<file path="src/rtl/ps2_pkg.sv">
// Shared PS/2 receive definitions: frame geometry, FSM state encoding and parity helper.
package ps2_pkg;

  localparam int unsigned PS2_FRAME_BITS = 11;
  localparam int unsigned PS2_DATA_BITS  = 8;

  typedef enum logic [1:0] {
    StIdle   = 2'd0,
    StData   = 2'd1,
    StParity = 2'd2,
    StStop   = 2'd3
  } ps2_state_e;

  // PS/2 uses odd parity across the data byte and the parity bit
  function automatic logic ps2_parity_ok(input logic [PS2_DATA_BITS-1:0] data, input logic par);
    return ^{data, par};
  endfunction

endpackage

</file>
<file path="src/rtl/ps2_line_filter.sv">
// Two-flop synchronizer followed by a glitch filter; the output only moves after FILTER_LEN
// consecutive synchronized samples agree on the new level. Idles high out of reset.
module ps2_line_filter #(
  parameter int unsigned FILTER_LEN = 8
) (
  input  logic CLOCK,
  input  logic reset,
  input  logic raw,
  output logic filtered
);

  localparam int unsigned CntW = (FILTER_LEN > 1) ? $clog2(FILTER_LEN) : 1;
  localparam logic [CntW-1:0] CntLast = CntW'(FILTER_LEN - 1);

  logic [1:0]      sync_q;
  logic            filt_q, filt_d;
  logic [CntW-1:0] cnt_q, cnt_d;
  logic            sampled;

  assign sampled  = sync_q[1];
  assign filtered = filt_q;

  always_ff @(posedge CLOCK or negedge reset) begin
    if (!reset) begin
      sync_q <= 2'b11;
    end else begin
      sync_q <= {sync_q[0], raw};
    end
  end

  // cnt_q holds how many consecutive samples already disagreed with the output
  always_comb begin
    filt_d = filt_q;
    cnt_d  = '0;
    if (sampled != filt_q) begin
      if (cnt_q == CntLast) begin
        filt_d = sampled;
      end else begin
        cnt_d = cnt_q + CntW'(1);
      end
    end
  end

  always_ff @(posedge CLOCK or negedge reset) begin
    if (!reset) begin
      filt_q <= 1'b1;
      cnt_q  <= '0;
    end else begin
      filt_q <= filt_d;
      cnt_q  <= cnt_d;
    end
  end

endmodule

</file>
<file path="src/rtl/ps2_byte_receiver.sv">
// PS/2 device-to-host byte deserializer: conditions raw lines, frames 11-bit words on filtered
// clock falls, checks start/parity/stop and aborts stalled frames after TIMEOUT_CYCLES.
module ps2_byte_receiver
  import ps2_pkg::*;
#(
  parameter int unsigned FILTER_LEN     = 8,
  parameter int unsigned TIMEOUT_CYCLES = 50000
) (
  input  logic                     CLOCK,
  input  logic                     reset,
  input  logic                     ps2ck,
  input  logic                     ps2dt,
  output logic [PS2_DATA_BITS-1:0] received_data,
  output logic                     received_data_en,
  output logic                     parity_err,
  output logic                     frame_err,
  output logic                     timeout_err
);

  localparam int unsigned TmoW = $clog2(TIMEOUT_CYCLES + 1);
  localparam logic [TmoW-1:0] TmoMax = TmoW'(TIMEOUT_CYCLES);

  logic ck_filt, dt_filt;
  logic ck_prev_q;
  logic fall;
  logic timeout;

  ps2_state_e              state_q, state_d;
  logic [PS2_DATA_BITS-1:0] shreg_q, shreg_d;
  logic [2:0]              bit_cnt_q, bit_cnt_d;
  logic                    par_q, par_d;
  logic [TmoW-1:0]         tmo_q, tmo_d;
  logic [PS2_DATA_BITS-1:0] data_q, data_d;
  logic                    en_q, en_d;
  logic                    perr_q, perr_d;
  logic                    ferr_q, ferr_d;
  logic                    terr_q, terr_d;

  ps2_line_filter #(
    .FILTER_LEN(FILTER_LEN)
  ) u_ck_filter (
    .CLOCK   (CLOCK),
    .reset   (reset),
    .raw     (ps2ck),
    .filtered(ck_filt)
  );

  ps2_line_filter #(
    .FILTER_LEN(FILTER_LEN)
  ) u_dt_filter (
    .CLOCK   (CLOCK),
    .reset   (reset),
    .raw     (ps2dt),
    .filtered(dt_filt)
  );

  assign fall    = ck_prev_q & ~ck_filt;
  // A fall in the same cycle as the limit wins, so the frame keeps going
  assign timeout = (state_q != StIdle) && !fall && (tmo_q == TmoMax);

  always_comb begin
    state_d   = state_q;
    shreg_d   = shreg_q;
    bit_cnt_d = bit_cnt_q;
    par_d     = par_q;
    tmo_d     = tmo_q;
    data_d    = data_q;
    en_d      = 1'b0;
    perr_d    = 1'b0;
    ferr_d    = 1'b0;
    terr_d    = 1'b0;

    if (state_q == StIdle || fall) begin
      tmo_d = '0;
    end else if (tmo_q != TmoMax) begin
      tmo_d = tmo_q + TmoW'(1);
    end

    unique case (state_q)
      StIdle: begin
        if (fall) begin
          if (!dt_filt) begin
            state_d   = StData;
            bit_cnt_d = 3'd0;
          end else begin
            ferr_d = 1'b1;
          end
        end
      end
      StData: begin
        if (fall) begin
          shreg_d   = {dt_filt, shreg_q[PS2_DATA_BITS-1:1]};
          bit_cnt_d = bit_cnt_q + 3'd1;
          if (bit_cnt_q == 3'd7) begin
            state_d = StParity;
          end
        end
      end
      StParity: begin
        if (fall) begin
          par_d   = dt_filt;
          state_d = StStop;
        end
      end
      StStop: begin
        if (fall) begin
          state_d = StIdle;
          if (!dt_filt) begin
            ferr_d = 1'b1;
          end else if (ps2_parity_ok(shreg_q, par_q)) begin
            data_d = shreg_q;
            en_d   = 1'b1;
          end else begin
            perr_d = 1'b1;
          end
        end
      end
      default: state_d = StIdle;
    endcase

    if (timeout) begin
      state_d   = StIdle;
      shreg_d   = '0;
      bit_cnt_d = 3'd0;
      tmo_d     = '0;
      terr_d    = 1'b1;
    end
  end

  always_ff @(posedge CLOCK or negedge reset) begin
    if (!reset) begin
      ck_prev_q <= 1'b1;
      state_q   <= StIdle;
      shreg_q   <= '0;
      bit_cnt_q <= 3'd0;
      par_q     <= 1'b0;
      tmo_q     <= '0;
      data_q    <= '0;
      en_q      <= 1'b0;
      perr_q    <= 1'b0;
      ferr_q    <= 1'b0;
      terr_q    <= 1'b0;
    end else begin
      ck_prev_q <= ck_filt;
      state_q   <= state_d;
      shreg_q   <= shreg_d;
      bit_cnt_q <= bit_cnt_d;
      par_q     <= par_d;
      tmo_q     <= tmo_d;
      data_q    <= data_d;
      en_q      <= en_d;
      perr_q    <= perr_d;
      ferr_q    <= ferr_d;
      terr_q    <= terr_d;
    end
  end

  assign received_data    = data_q;
  assign received_data_en = en_q;
  assign parity_err       = perr_q;
  assign frame_err        = ferr_q;
  assign timeout_err      = terr_q;

endmodule

</file>
<file path="config.mk">
export PLATFORM = ihp-sg13g2
export DESIGN_NAME = ps2_byte_receiver
export DESIGN_NICKNAME = d
export VERILOG_FILES = /design/src/rtl/ps2_pkg.sv /design/src/rtl/ps2_line_filter.sv /design/src/rtl/ps2_byte_receiver.sv
export SDC_FILE = /design/constraint.sdc
export NUM_CORES = 1
export LEC_CHECK = 0
export BUFFER_PORTS_ARGS = -buffer_cell sg13g2_buf_1
export CAP_MARGIN = 20
export CORE_UTILIZATION = 35
export DETAILED_ROUTE_END_ITERATION = 10
export GPL_TIMING_DRIVEN = 1
export SYNTH_ARGS = -nofsm -noshare
export SYNTH_HDL_FRONTEND = slang
export SYNTH_HIERARCHICAL = 1
export SYNTH_SLANG_ARGS = --single-unit
</file>
<file path="constraint.sdc">
create_clock -name CLOCK -period 1.5 [get_ports CLOCK]
set_input_delay 0.3 -clock CLOCK [delete_from_list [all_inputs] [get_ports CLOCK]]
set_output_delay 0.3 -clock CLOCK [all_outputs]
set_load 0.02 [all_outputs]
</file>
After elaboration in Yosys (flattened, before gate mapping)
Index checks and enable logic that the tools add are counted.
- bits in registers: 55
- latch bits: 0
- memory bits (writable): 0
- ROM bits: 0
- input port bits: 4
- output and inout bits: 12
- logic and storage cells: 94
- memories kept: 0
- $add $sub $neg: 4
- multiply operators: 0
- div/mod/pow operators: 0
- order comparisons: 0
- equality and inequality tests: 16
- shifts and indexed selects: 0
- mux-type cells: 37
- bitwise gates (word level): 2
- reductions and logical operators: 18
- operators by type and width (kind ; number):
    2-to-1 mux 16 bit ; 3
    2-to-1 mux 3 bit ; 8
    2-to-1 mux 8 bit ; 3
    != test 3 bit, second input constant ; 6
    adder 16 x 1 -> 16 bit, second input constant ; 1
    equality test 16 bit, second input constant ; 1
    != test 16 bit, second input constant ; 1
    2-to-1 mux 2 bit ; 7
    2-to-1 mux 1 bit ; 13
    adder 3 x 1 -> 3 bit, second input constant ; 3
    equality test 3 bit, second input constant ; 3
    parity 9 bit ; 1
    case mux 2 bit (4 select lines) ; 1
    AND reduction 2 bit ; 4
    AND reduction 4 bit ; 2
    case mux 3 bit (2 select lines) ; 1
    AND reduction 6 bit ; 1
    nonzero test 2 bit ; 3
    nonzero test 3 bit ; 2
    equality test 2 bit, second input constant ; 2
    equality test 2 x 1 -> 1 bit, second input constant ; 1
    logical AND 1 bit ; 2
    logical NOT 2 bit ; 1
    != test 1 bit ; 2
    5 further kinds ; 5

Longest topological paths before layout
Gate-level depths: netlist (run 1).
- depth after elaboration: 7
- gate-level depth with buffers: 7
- gate-level depth less buffers: 6

Hierarchy
The synthesis (run 1) kept the hierarchy.
- modules (own cells, without submodules) (module ; times used ; cells an instance ; area each (µm²) ; seq. area each (µm²)):
    ps2_byte_receiver ; 1 ; 194 ; 3755.8 ; 2106.5
    ps2_line_filter ; 2 ; 17 ; 404.6 ; 293.9

Worst setup path after synthesis (run 1)
Ideal clock, no wire load.
- kind: reg2reg
- start point: register shreg_q[4]
- end point: register data_q[0] (netlist: received_data[0])
- library setup time: 119 ps
- arrival time: 1010 ps
- required time: 1381 ps
- path slack: 372 ps
- cell stages (with the launch flop): 7
- buffers on the path: 1
- period minus slack after synthesis: 1128 ps
- cell sequence: dfrbpq_1 -> xnor2_1 -> xnor2_1 -> xnor2_1 -> mux2_2 -> buf_8 -> mux2_1
- longest elaborated chain between the ends: 2
- ends and longest elaborated chain (item ; RTL line ; source):
    start, declared ; ps2_byte_receiver.sv:29 ; logic [PS2_DATA_BITS-1:0] shreg_q, shreg_d;
    start signal, assigned ; ps2_byte_receiver.sv:146 ; shreg_q <= shreg_d;
    parity 9 bit ; ps2_pkg.sv:16 ; return ^{data, par};
    AND reduction 4 bit (no line) ; n/a ;
    end signal, assigned ; ps2_byte_receiver.sv:150 ; data_q <= data_d;
    end, declared ; ps2_byte_receiver.sv:33 ; logic [PS2_DATA_BITS-1:0] data_q, data_d;
Every way passes these cells.
A chain may end at the register's enable or synchronous reset.

Worst setup path in the final report (run 1)
- start point: register shreg_q[1]
- end point: register data_q[1] (netlist: received_data[1])
- longest elaborated chain between the ends: 2
- ends and longest elaborated chain (item ; RTL line):
    parity 9 bit ; ps2_pkg.sv:16
    AND reduction 4 bit (no line) ; n/a
Parallel ways exist; a longest one is shown, timed or not.

==> flow_metrics.py, run 1 <==
metrics = {
    "run_status": {
        "status": "completed",
    },
    "timing": {
        "fin_crit_ns": 1.254,
        "hold_viol": 0,
        "finalCritPeriodShare_pct": 83.60,
        "slew_headroom_pct": 89.94,
        "fmax_ghz": 0.7974,
        "slew_violations": 0,
        "rsz0062_at_grt": "false",
        "setup_viol": 0,
        "skew_ns": 0.003704,
        "worst_pin_slew_ns": 0.2522,
        "tns_ns": 0,
        "drv_fanout": 0,
    },
    "place": {
        "hpwl_um": 4336,
        "dp.cells": 255,
        "port_buffers": 15,
        "place.gp.congestion": 0.4403,
    },
    "logic_synthesis": {
        "synth_commonest_cells": "dfrbpq_1, nor2_1, xnor2_1",
        "synth_top_area_share_pct": 59.02,
        "syn_nets": 232,
        "synthSimpleGateAreaFrac_pct": 18.48,
        "seq_area_frac_synth_pct": 59.02,
        "synth_most_common_cell": "dfrbpq_1",
        "yosysTopAreaCell": "dfrbpq_1",
        "syn_avg_cell_area_um2": 20.02,
        "synth_comb_area_leader": "simple AND/OR/NAND/NOR gates",
        "synthCells": 228,
        "yosysWarnings": 5,
        "ys_types": 27,
        "synthFlopType": "dfrbpq_1",
        "synth.area.mux_share_pct": 7.671,
        "syn_area_mm2": 0.004565,
        "synth_compound_area_share_pct": 2.901,
        "yosys_register_bits": 55,
        "synth_xor_area_share_pct": 9.221,
        "synth_top_cells_by_area": "dfrbpq_1, mux2_1, xnor2_1",
    },
    "clock_network": {
        "clkLatencyLatePin_ns": 0.24,
        "post_cts_resized": 0,
        "cts_buffer_depth": 2,
        "clkSinkCount": 55,
        "cts_hold_buf": 0,
        "htree_levels": 3,
        "cts-root-buf": "buf_4",
        "cts_made_buffers": 9,
        "path_clk_slew_ns": 0.05,
        "cts_setup_buffers": 0,
        "cts_tree": "done",
    },
    "detailed_routing": {
        "ant_nets": 0,
        "firstDrtPassIters": 4,
        "drt_iter0_markers": 123,
        "wl_metal2_um": 3193,
        "wl_metal4_um": 79,
        "drc": 0,
        "vias_per_cell": 6.000,
        "wl_um": 5774,
        "vias": 1590,
        "wl_per_cell_um": 21.79,
        "highest_layer": "Metal4",
        "routed-wl-metal3_um": 2500,
    },
    "power_and_ir_drop": {
        "leakage_nw": 491.8,
        "pwr-share-clk_pct": 16.7,
        "power_frac_seq_pct": 73.1,
        "power_w": 0.003090,
        "p_switching_w": 0.0005541,
        "power_frac_comb_pct": 10.2,
        "p_per_area_mw_per_mm2": 633.7,
        "max-vdd-ir-drop_mv": 3.832,
        "intPower_w": 0.002536,
        "switching_share_pct": 17.93,
    },
    "cells_and_area": {
        "final_layout_size_suffix_gt1_share_pct": 5.660,
        "finalNonFillerCells": 265,
        "area_growth_pct": 6.836,
        "nets": 270,
        "fillCellCount": 772,
        "antenna_cells": 0,
    },
    "global_route": {
        "grt_pass1_wl_um": 9806,
        "grt_antenna_before_repair": 0,
        "grt_max_degree": 9,
        "overflow": 0,
        "grtUsageTotal_pct": 3.877,
        "first_global_vias": 1687,
    },
    "floorplan": {
        "n_tap_cell": 0,
        "start_util_pct": 36.61,
        "die_width_um": 149.2,
        "core_area_mm2": 0.01247,
        "rows": 29,
        "io_pins": 16,
        "die_area_mm2": 0.02226,
        "die_y_um": 149.2,
    },
    "worst_setup_path": {
        "crit_path_top_delay_cell": "mux2_2",
        "cpMostUsedCell": "xnor2_1",
        "cp-start-kind": "flop",
        "cp_max_fo": 8,
        "critPathKind": "reg2reg",
        "critical_path.cell_chain": "xnor2_1, xnor2_1, xnor2_1, mux2_2, mux2_1",
        "end_kind": "flop",
        "cp.arrival_ns": 1.37,
        "max_stage_delay_ns": 0.30,
        "critPathRequiredTime_ns": 1.62,
    },
    "hold_path": {
        "hp-class": "in2reg",
    },
    "flow_run": {
        "maxCapViolCount": 0,
    },
}
## metrics by stage
step	hold WS (ns)	util (%)	instance area, um2	worst slack [ns]
floorplan	0.1836	-	4565	0.3717
finish	0.1642	39.11	4877	0.2459
global placement	0.1856	38.02	4741	0.2708
global route	0.1380	39.11	4877	0.1454
detailed placement	0.1842	38.02	4741	0.2456
CTS	0.1543	39.11	4877	0.2222
## power by group through the flow
stage	Sequential [W]	Clock (W)	Combinational, W
4_1_cts	0.00226	0.000541	0.000321
2_1_floorplan	0.00227	0	0.000239
5_1_grt	0.00227	0.000591	0.000363
3_3_place_gp	0.00228	0	0.000319
6_report	0.00226	0.000517	0.000314
3_5_place_dp	0.00229	0	0.000317
## flip-flops by register name, summed over array words and instances, names as in the netlist, 2 cells and up
name / cells
u_dt_filter/cnt_q: 3
u_ck_filter/sync_q: 2
tmo_q: 16
bit_cnt_q: 3
u_ck_filter/cnt_q: 3
state_q: 2
u_dt_filter/sync_q: 2
received_data: 8
shreg_q: 8
## path summary, 6_finish.rpt
kind	endpoint	start	cells after the start	slack, ns
max in group asynchronous	received_data[0]$_DFFE_PN0P_	reset	3	0.73
min in group asynchronous	tmo_q[8]$_DFF_PN0_	reset	2	0.48
min reg2reg	u_dt_filter/sync_q[1]$_DFF_PN1_	u_dt_filter/sync_q[0]$_DFF_PN1_	0	0.20
max reg2reg	received_data[1]$_DFFE_PN0P_	shreg_q[1]$_DFFE_PN0P_	5	0.25
max	received_data[1]$_DFFE_PN0P_	shreg_q[1]$_DFFE_PN0P_	5	0.25
min	u_ck_filter/sync_q[0]$_DFF_PN1_	ps2ck	2	0.16
## worst max-delay path: cells and delay by family, from the launching register on
| kind | cells | cell delay, ns |
|---|---|---|
| multiplexers | 2 | 0.46 |
| XOR/XNOR | 3 | 0.45 |
| flip-flops | 1 | 0.23 |
## per-layer routing
metal,GRT usage [%],vias up
Metal3,6.058,17
Metal1,-,887
Metal5,0,-
Metal2,9.874,686
Metal4,0,0
## area by class of cell
cell class	instances	area (um2)	share of cell area, %
clock buffers	9	130.6	2.679
clock inverters	1	5.443	0.1116
inverters	11	59.88	1.228
multi-input cells	156	1747	35.83
flip-flops and latches	55	2694	55.25
repair buffers	33	239.5	4.911
## layout by cell type, fill, tap and decap left out
cell type / instances
a21oi_1: 3
a221oi_1: 1
and2_1: 3
and3_1: 1
and4_1: 3
buf_1: 33
buf_4: 9
dfrbpq_1: 55
inv_1: 12
mux2_1: 16
mux2_2: 3
nand2_1: 17
nand2b_1: 3
nand3_1: 9
nand3b_1: 3
nand4_1: 5
nor2_1: 29
nor2_2: 1
nor2b_1: 8
nor3_1: 1
nor4_1: 4
nor4_2: 2
o21ai_1: 10
or2_1: 5
xnor2_1: 19
xor2_1: 10
## logic make-up after synthesis
group                  after synthesis
flip-flops                          55
AO/OA/AOI/OAI                       14
XOR/XNOR                            29
multiplexers                        19
AND/OR/NAND/NOR                     94
buffers and inverters               17
Power figures use the tool's default switching activity.
==> run 2: changes to the inputs <==
--- a/config.mk
+++ b/config.mk
@@ -5,6 +5,7 @@
 export SDC_FILE = /design/constraint.sdc
 export NUM_CORES = 1
 export LEC_CHECK = 0
+export ABC_AREA = 1
 export BUFFER_PORTS_ARGS = -buffer_cell sg13g2_buf_1
 export CAP_MARGIN = 20
 export CORE_UTILIZATION = 35
==> constraint.sdc (replaced) <==
create_clock -name CLOCK -period 1 [get_ports CLOCK]
set_input_delay 0.2 -clock CLOCK [delete_from_list [all_inputs] [get_ports CLOCK]]
set_output_delay 0.2 -clock CLOCK [all_outputs]
set_load 0.02 [all_outputs]
==> run 2 against run 1 <==
Net effect:
- the run now ends with negative setup slack unresolved
- sequential cell count unchanged
- combinational power increased to 4.3 times the previous value
- count of clock-buffer cells in the layout increased by 6
- fmax increased by 0.87%
- wire length increased by 16%
- setup slack got worse by 0.49 ns
- clock power increased by 68%
- highest routed layer unchanged
- synthesized cell count increased by 14%
- first-iteration DRC count decreased by 28%
- largest cell class unchanged
- register-to-register slack got worse by 0.49 ns
- hold slack got worse by 0.096 ns
==> flow_metrics.py, run 2 <==
metrics = {
    "logic_synthesis": {
        "synthCells": 259,
        "syn_avg_cell_area_um2": 16.89,
        "syn_nets": 263,
        "yosys_register_bits": 55,
        "synthFlopType": "dfrbpq_1",
        "synth_most_common_cell": "dfrbpq_1",
        "seq_area_frac_synth_pct": 61.59,
        "yosysWarnings": 5,
        "synth_commonest_cells": "dfrbpq_1, inv_1, nand2_1",
        "ys_types": 22,
        "yosysTopAreaCell": "dfrbpq_1",
        "synth_top_cells_by_area": "dfrbpq_1, nand2_1, inv_1",
        "synth_top_area_share_pct": 61.59,
        "syn_area_mm2": 0.004375,
    },
    "floorplan": {
        "n_tap_cell": 0,
        "die_y_um": 146.8,
        "core_area_mm2": 0.01221,
        "start_util_pct": 35.84,
        "die_width_um": 146.8,
        "rows": 29,
        "die_area_mm2": 0.02155,
        "io_pins": 16,
    },
    "worst_setup_path": {
        "crit_path_top_delay_cell": "dfrbpq_2",
        "end_kind": "flop",
        "path_buf_inv": 0,
        "cp.arrival_ns": 1.37,
        "critical_path.cell_chain": "nand2_2, nor3_2, nand4_1, nor3_2, nand4_1, nor3_2, nand2_2, nand2_2, nor2b_2",
        "critPathKind": "reg2reg",
        "critPathRequiredTime_ns": 1.13,
        "cp-start-kind": "flop",
        "max_stage_delay_ns": 0.21,
        "cp_max_fo": 4,
        "crit_family": "simple AND/OR/NAND/NOR gates",
    },
    "power_and_ir_drop": {
        "p_per_area_mw_per_mm2": 1062,
        "leakage_nw": 441.2,
        "power_w": 0.005863,
        "max-vdd-ir-drop_mv": 13.03,
    },
    "global_route": {
        "first_global_vias": 2019,
        "grt_util_metal3_pct": 7.261,
        "use_metal4_pct": 0,
        "use_metal2_pct": 11.56,
        "overflow": 0,
        "top_usage_layer": "Metal2",
        "grtUsageTotal_pct": 4.578,
        "grt_max_degree": 9,
        "grt_pass1_wl_um": 11260,
        "grt_antenna_before_repair": 0,
    },
    "cells_and_area": {
        "final_cell_mix": "buf_1, dfrbpq_1, inv_1",
        "fillCellCount": 747,
        "final_common_cell": "buf_1",
        "top_register": "tmo_q",
        "area_growth_pct": 26.21,
        "largest_register_ffs": 16,
        "final_util_pct": 45.23,
        "final_cell_area_mm2": 0.005521,
        "nets": 373,
        "antenna_cells": 0,
        "final_layout_size_suffix_gt1_share_pct": 17.38,
    },
    "clock_network": {
        "cts_buffer_depth": 2,
        "clkLatencyLatePin_ns": 0.24,
        "htree_levels": 3,
        "cts_made_buffers": 9,
        "clkSinkCount": 55,
        "cts_tree": "done",
        "cts-root-buf": "buf_4",
        "path_clk_slew_ns": 0.05,
    },
    "detailed_routing": {
        "firstDrtPassIters": 4,
        "vias_per_cell": 5.152,
        "vias": 1927,
        "wl_per_cell_um": 17.88,
        "drc": 0,
        "drt_iter0_markers": 88,
        "wl_um": 6686,
        "ant_nets": 0,
    },
    "timing": {
        "fin_ws_ns": -0.2433,
        "finalCritPeriodShare_pct": 124.3,
        "worst_pin_slew_ns": 0.2169,
        "holdWs_ns": 0.06795,
        "setup_viol": 33,
        "slew_violations": 0,
        "slew_headroom_pct": 91.35,
        "fmax_ghz": 0.8043,
        "hold_viol": 0,
        "skew_ns": 0.007362,
        "drv_fanout": 0,
        "rsz0062_at_grt": "true",
        "fin_crit_ns": 1.243,
        "tns_ns": -4.371,
    },
    "run_status": {
        "status": "finished, violations left",
        "violations": "negative setup slack",
    },
    "place": {
        "placed_area_mm2": 0.005057,
        "hpwl_um": 4875,
        "place.gp.congestion": 0.4528,
        "port_buffers": 15,
    },
    "hold_path": {
        "hp-class": "in2reg",
    },
    "flow_run": {
        "maxCapViolCount": 0,
    },
}
run 2: cell types whose count changed after synthesis, sizes merged, moves of 3 or more:
cell,change
o21ai,+12
xor2,-6
inv,+33
nor4,-4
xnor2,-11
mux2,-19
and4,-3
buf,-4
or2,-5
nand2,+24
nor3,+15
run 2: final timing paths:
check | from | to | slack [ns] | cells past startpoint
max in group asynchronous | reset | state_q[0]$_DFFE_PN0P_ | 0.47 | 3
max reg2reg | tmo_q[0]$_DFF_PN0_ | tmo_q[15]$_DFF_PN0_ | -0.24 | 9
min reg2reg | u_ck_filter/sync_q[0]$_DFF_PN1_ | u_ck_filter/sync_q[1]$_DFF_PN1_ | 0.20 | 0
min | ps2dt | u_dt_filter/sync_q[0]$_DFF_PN1_ | 0.07 | 2
max | tmo_q[0]$_DFF_PN0_ | tmo_q[15]$_DFF_PN0_ | -0.24 | 9
min in group asynchronous | reset | tmo_q[6]$_DFF_PN0_ | 0.31 | 2
run 2: routing by layer:
metal,routed length (um),vias to the layer above
Metal5,0,-
Metal4,64,0
Metal3,2842,24
Metal2,3780,810
Metal1,-,1093
run 2: cell families after synthesis:
kind of cell	count (synthesis)	synth area share, %
buf+inv	46	5.848
compound gates	28	5.847
xor+xnor	12	3.982
simple gates	118	22.73
flops	55	61.59
run 2: worst register-to-register path, delay by kind of cell (launching register included):
family,cells,stage delay [ns]
AND/OR/NAND/NOR,9,0.93
flip-flops,1,0.21
run 2: timing repair:
item | 4_1_cts | 5_1_grt
pin swaps | 9 | 8
hold buffers | 0 | 0
setup endpoints to repair | 35 | 37
setup buffers | 8 | 7
resized for setup | 18 | 20
run 2: metrics by stage:
step,worst slack (ns),instances
after global routing,-0.3652,374
after detailed placement,-0.2891,343
after global placement,-0.2070,343
final,-0.2433,374
after floorplan,-0.2721,259
after CTS,-0.2410,367
run 2: report_power, final:
part / total, W / switching (W) / internal [W]
sequential: 0.00364 / 0.000155 / 0.00348
combinational: 0.00136 / 0.000729 / 0.000628
clock: 0.000870 / 0.000467 / 0.000402
run 2: cell type report:
cell class              instances  area, um2  share of cell area (%)
inverters                      44      244.9                   4.436
multi-input cells             158       1531                   27.74
flip-flops and latches         55       2711                   49.10
clock buffers                  15      174.2                   3.155
clock inverters                 1      5.443                 0.09859
repair buffers                101      854.6                   15.48
==> run 3: changes to the inputs <==
--- a/config.mk
+++ b/config.mk
@@ -6,9 +6,9 @@
 export NUM_CORES = 1
 export LEC_CHECK = 0
 export ABC_AREA = 1
-export BUFFER_PORTS_ARGS = -buffer_cell sg13g2_buf_1
+export BUFFER_PORTS_ARGS = -buffer_cell sg13g2_buf_2
 export CAP_MARGIN = 20
-export CORE_UTILIZATION = 35
+export CORE_UTILIZATION = 30
 export DETAILED_ROUTE_END_ITERATION = 10
 export GPL_TIMING_DRIVEN = 1
 export SYNTH_ARGS = -nofsm -noshare
==> run 3 against run 2 <==
Net effect:
- the run still ends with negative setup slack unresolved
- cell count rose by 0.80%
- global-route usage fell by 0.42 points
- register-to-register slack got worse by 0.06 ns
- sequential cell count did not move
- fmax fell by 4.8%
- die area rose by 13%
- critical path depth did not move
- first-iteration DRC count fell by 42%
- clock skew fell by 0.00076 ns
==> flow_metrics.py, run 3 (synthesized netlist as in run 2, its figures left out) <==
metrics = {
    "run_status": {
        "status": "finished, violations left",
        "violations": "negative setup slack",
    },
    "power_and_ir_drop": {
        "power_frac_comb_pct": 24.0,
        "pwr-share-clk_pct": 14.6,
        "max-vdd-ir-drop_mv": 15.42,
        "intPower_w": 0.004539,
        "p_per_area_mw_per_mm2": 1053,
        "leakage_nw": 554.0,
        "p_switching_w": 0.001393,
        "power_w": 0.005933,
        "power_frac_seq_pct": 61.4,
        "switching_share_pct": 23.49,
    },
    "floorplan": {
        "io_pins": 16,
        "n_tap_cell": 0,
        "rows": 31,
        "die_area_mm2": 0.02426,
        "start_util_pct": 30.99,
        "core_area_mm2": 0.01412,
        "die_y_um": 155.8,
        "die_width_um": 155.8,
    },
    "detailed_routing": {
        "wl_metal4_um": 57,
        "wl_per_cell_um": 18.95,
        "routed-wl-metal3_um": 2941,
        "vias": 1952,
        "drt_iter0_markers": 51,
        "vias_per_cell": 5.178,
        "firstDrtPassIters": 4,
        "wl_um": 7146,
        "drc": 0,
        "wl_metal2_um": 4148,
        "ant_nets": 0,
    },
    "timing": {
        "slew_violations": 0,
        "slew_headroom_pct": 91.39,
        "tns_ns": -4.307,
        "skew_ns": 0.006605,
        "worst_pin_slew_ns": 0.2159,
        "fin_crit_ns": 1.306,
        "finalCritPeriodShare_pct": 130.6,
        "rsz0062_at_grt": "true",
        "holdWs_ns": 0.06719,
        "fin_ws_ns": -0.3065,
        "hold_viol": 0,
        "drv_fanout": 0,
        "setup_viol": 34,
        "fmax_ghz": 0.7654,
    },
    "clock_network": {
        "cts-root-buf": "buf_4",
        "cts_hold_buf": 0,
        "htree_levels": 3,
        "cts_tree": "done",
        "cts_made_buffers": 9,
        "clkSinkCount": 55,
        "path_clk_slew_ns": 0.05,
        "cts_buffer_depth": 2,
        "clkLatencyLatePin_ns": 0.23,
    },
    "cells_and_area": {
        "final_cell_mix": "buf_1, dfrbpq_1, inv_1",
        "final_common_cell": "buf_1",
        "largest_register_ffs": 16,
        "final_util_pct": 39.92,
        "top_register": "tmo_q",
        "antenna_cells": 0,
        "area_growth_pct": 28.83,
        "nets": 376,
        "final_layout_size_suffix_gt1_share_pct": 24.40,
    },
    "hold_path": {
        "min_from": "ps2dt",
        "holdPathStages": 2,
        "hp-class": "in2reg",
    },
    "worst_setup_path": {
        "timing.rr.start": "tmo_q[0]$_DFF_PN0_",
        "cp_max_fo": 4,
        "critPathRequiredTime_ns": 1.12,
        "reg2reg_depth": 9,
        "crit_start": "tmo_q[0]$_DFF_PN0_",
        "critPathKind": "reg2reg",
        "end_kind": "flop",
        "cp-start-kind": "flop",
        "cp.arrival_ns": 1.43,
    },
    "place": {
        "place.gp.congestion": 0.4525,
        "hpwl_um": 5124,
        "dp_worst_setup_slack_ns": -0.3270,
        "port_buffers": 15,
    },
    "global_route": {
        "grt_max_degree": 9,
        "grt_pass1_wl_um": 11570,
        "overflow": 0,
        "grt_antenna_before_repair": 0,
        "grtUsageTotal_pct": 4.154,
        "first_global_vias": 2004,
    },
    "flow_run": {
        "maxCapViolCount": 0,
    },
}
-- run 3: layer usage --
layer	vias up	share of wire, %	GRT usage (%)
Metal4	0	0.80	0
Metal1	1101	-	-
Metal3	12	41	6.396
Metal2	839	58	10.70
Metal5	-	0	0
-- run 3: stage by stage --
stage                     instance area [um2]  std cells
final                                    5636        377
after detailed placement                 5108        345
after CTS                                5376        367
after global routing                     5636        377
after global placement                   5108        345
after floorplan                          4414        259
-- run 3: critical path, stage by stage, from the launching register on --
cell,delay (ns)
dfrbpq_2,0.21
nand2_2,0.06
nor3_2,0.11
nand4_1,0.19
nor3_2,0.11
nand4_1,0.15
nor3_2,0.16
nand2_2,0.08
nand2_2,0.04
nor2b_2,0.09
-- run 3: power by group through the flow --
stage / combinational, W / sequential (W) / clock, W
2_1_floorplan: 0.000734 / 0.00367 / 0
3_3_place_gp: 0.00118 / 0.00366 / 0
3_5_place_dp: 0.00121 / 0.00367 / 0
4_1_cts: 0.00124 / 0.00363 / 0.000906
5_1_grt: 0.00159 / 0.00367 / 0.000985
6_report: 0.00143 / 0.00364 / 0.000867
-- run 3: final timing paths --
check	end	slack [ns]
max	tmo_q[15]$_DFF_PN0_	-0.31
min	u_dt_filter/sync_q[0]$_DFF_PN1_	0.07
max reg2reg	tmo_q[15]$_DFF_PN0_	-0.31
min reg2reg	u_ck_filter/sync_q[1]$_DFF_PN1_	0.20
max in group asynchronous	parity_err$_DFF_PN0_	0.50
min in group asynchronous	u_ck_filter/sync_q[0]$_DFF_PN1_	0.31
-- run 3: area by class of cell --
type | instances | area [um2]
Clock inverter | 1 | 5.443
Timing Repair Buffer | 104 | 914.5
Clock buffer | 15 | 174.2
Inverter | 44 | 264.9
Sequential cell | 55 | 2705
Multi-Input combinational cell | 158 | 1571
Fill cell | 890 | 8482
-- run 3: timing repair --
action                     CTS  global route
setup buffers                6            12
pin swaps                    5            13
setup endpoints to repair   34            36
resized for setup           11            42
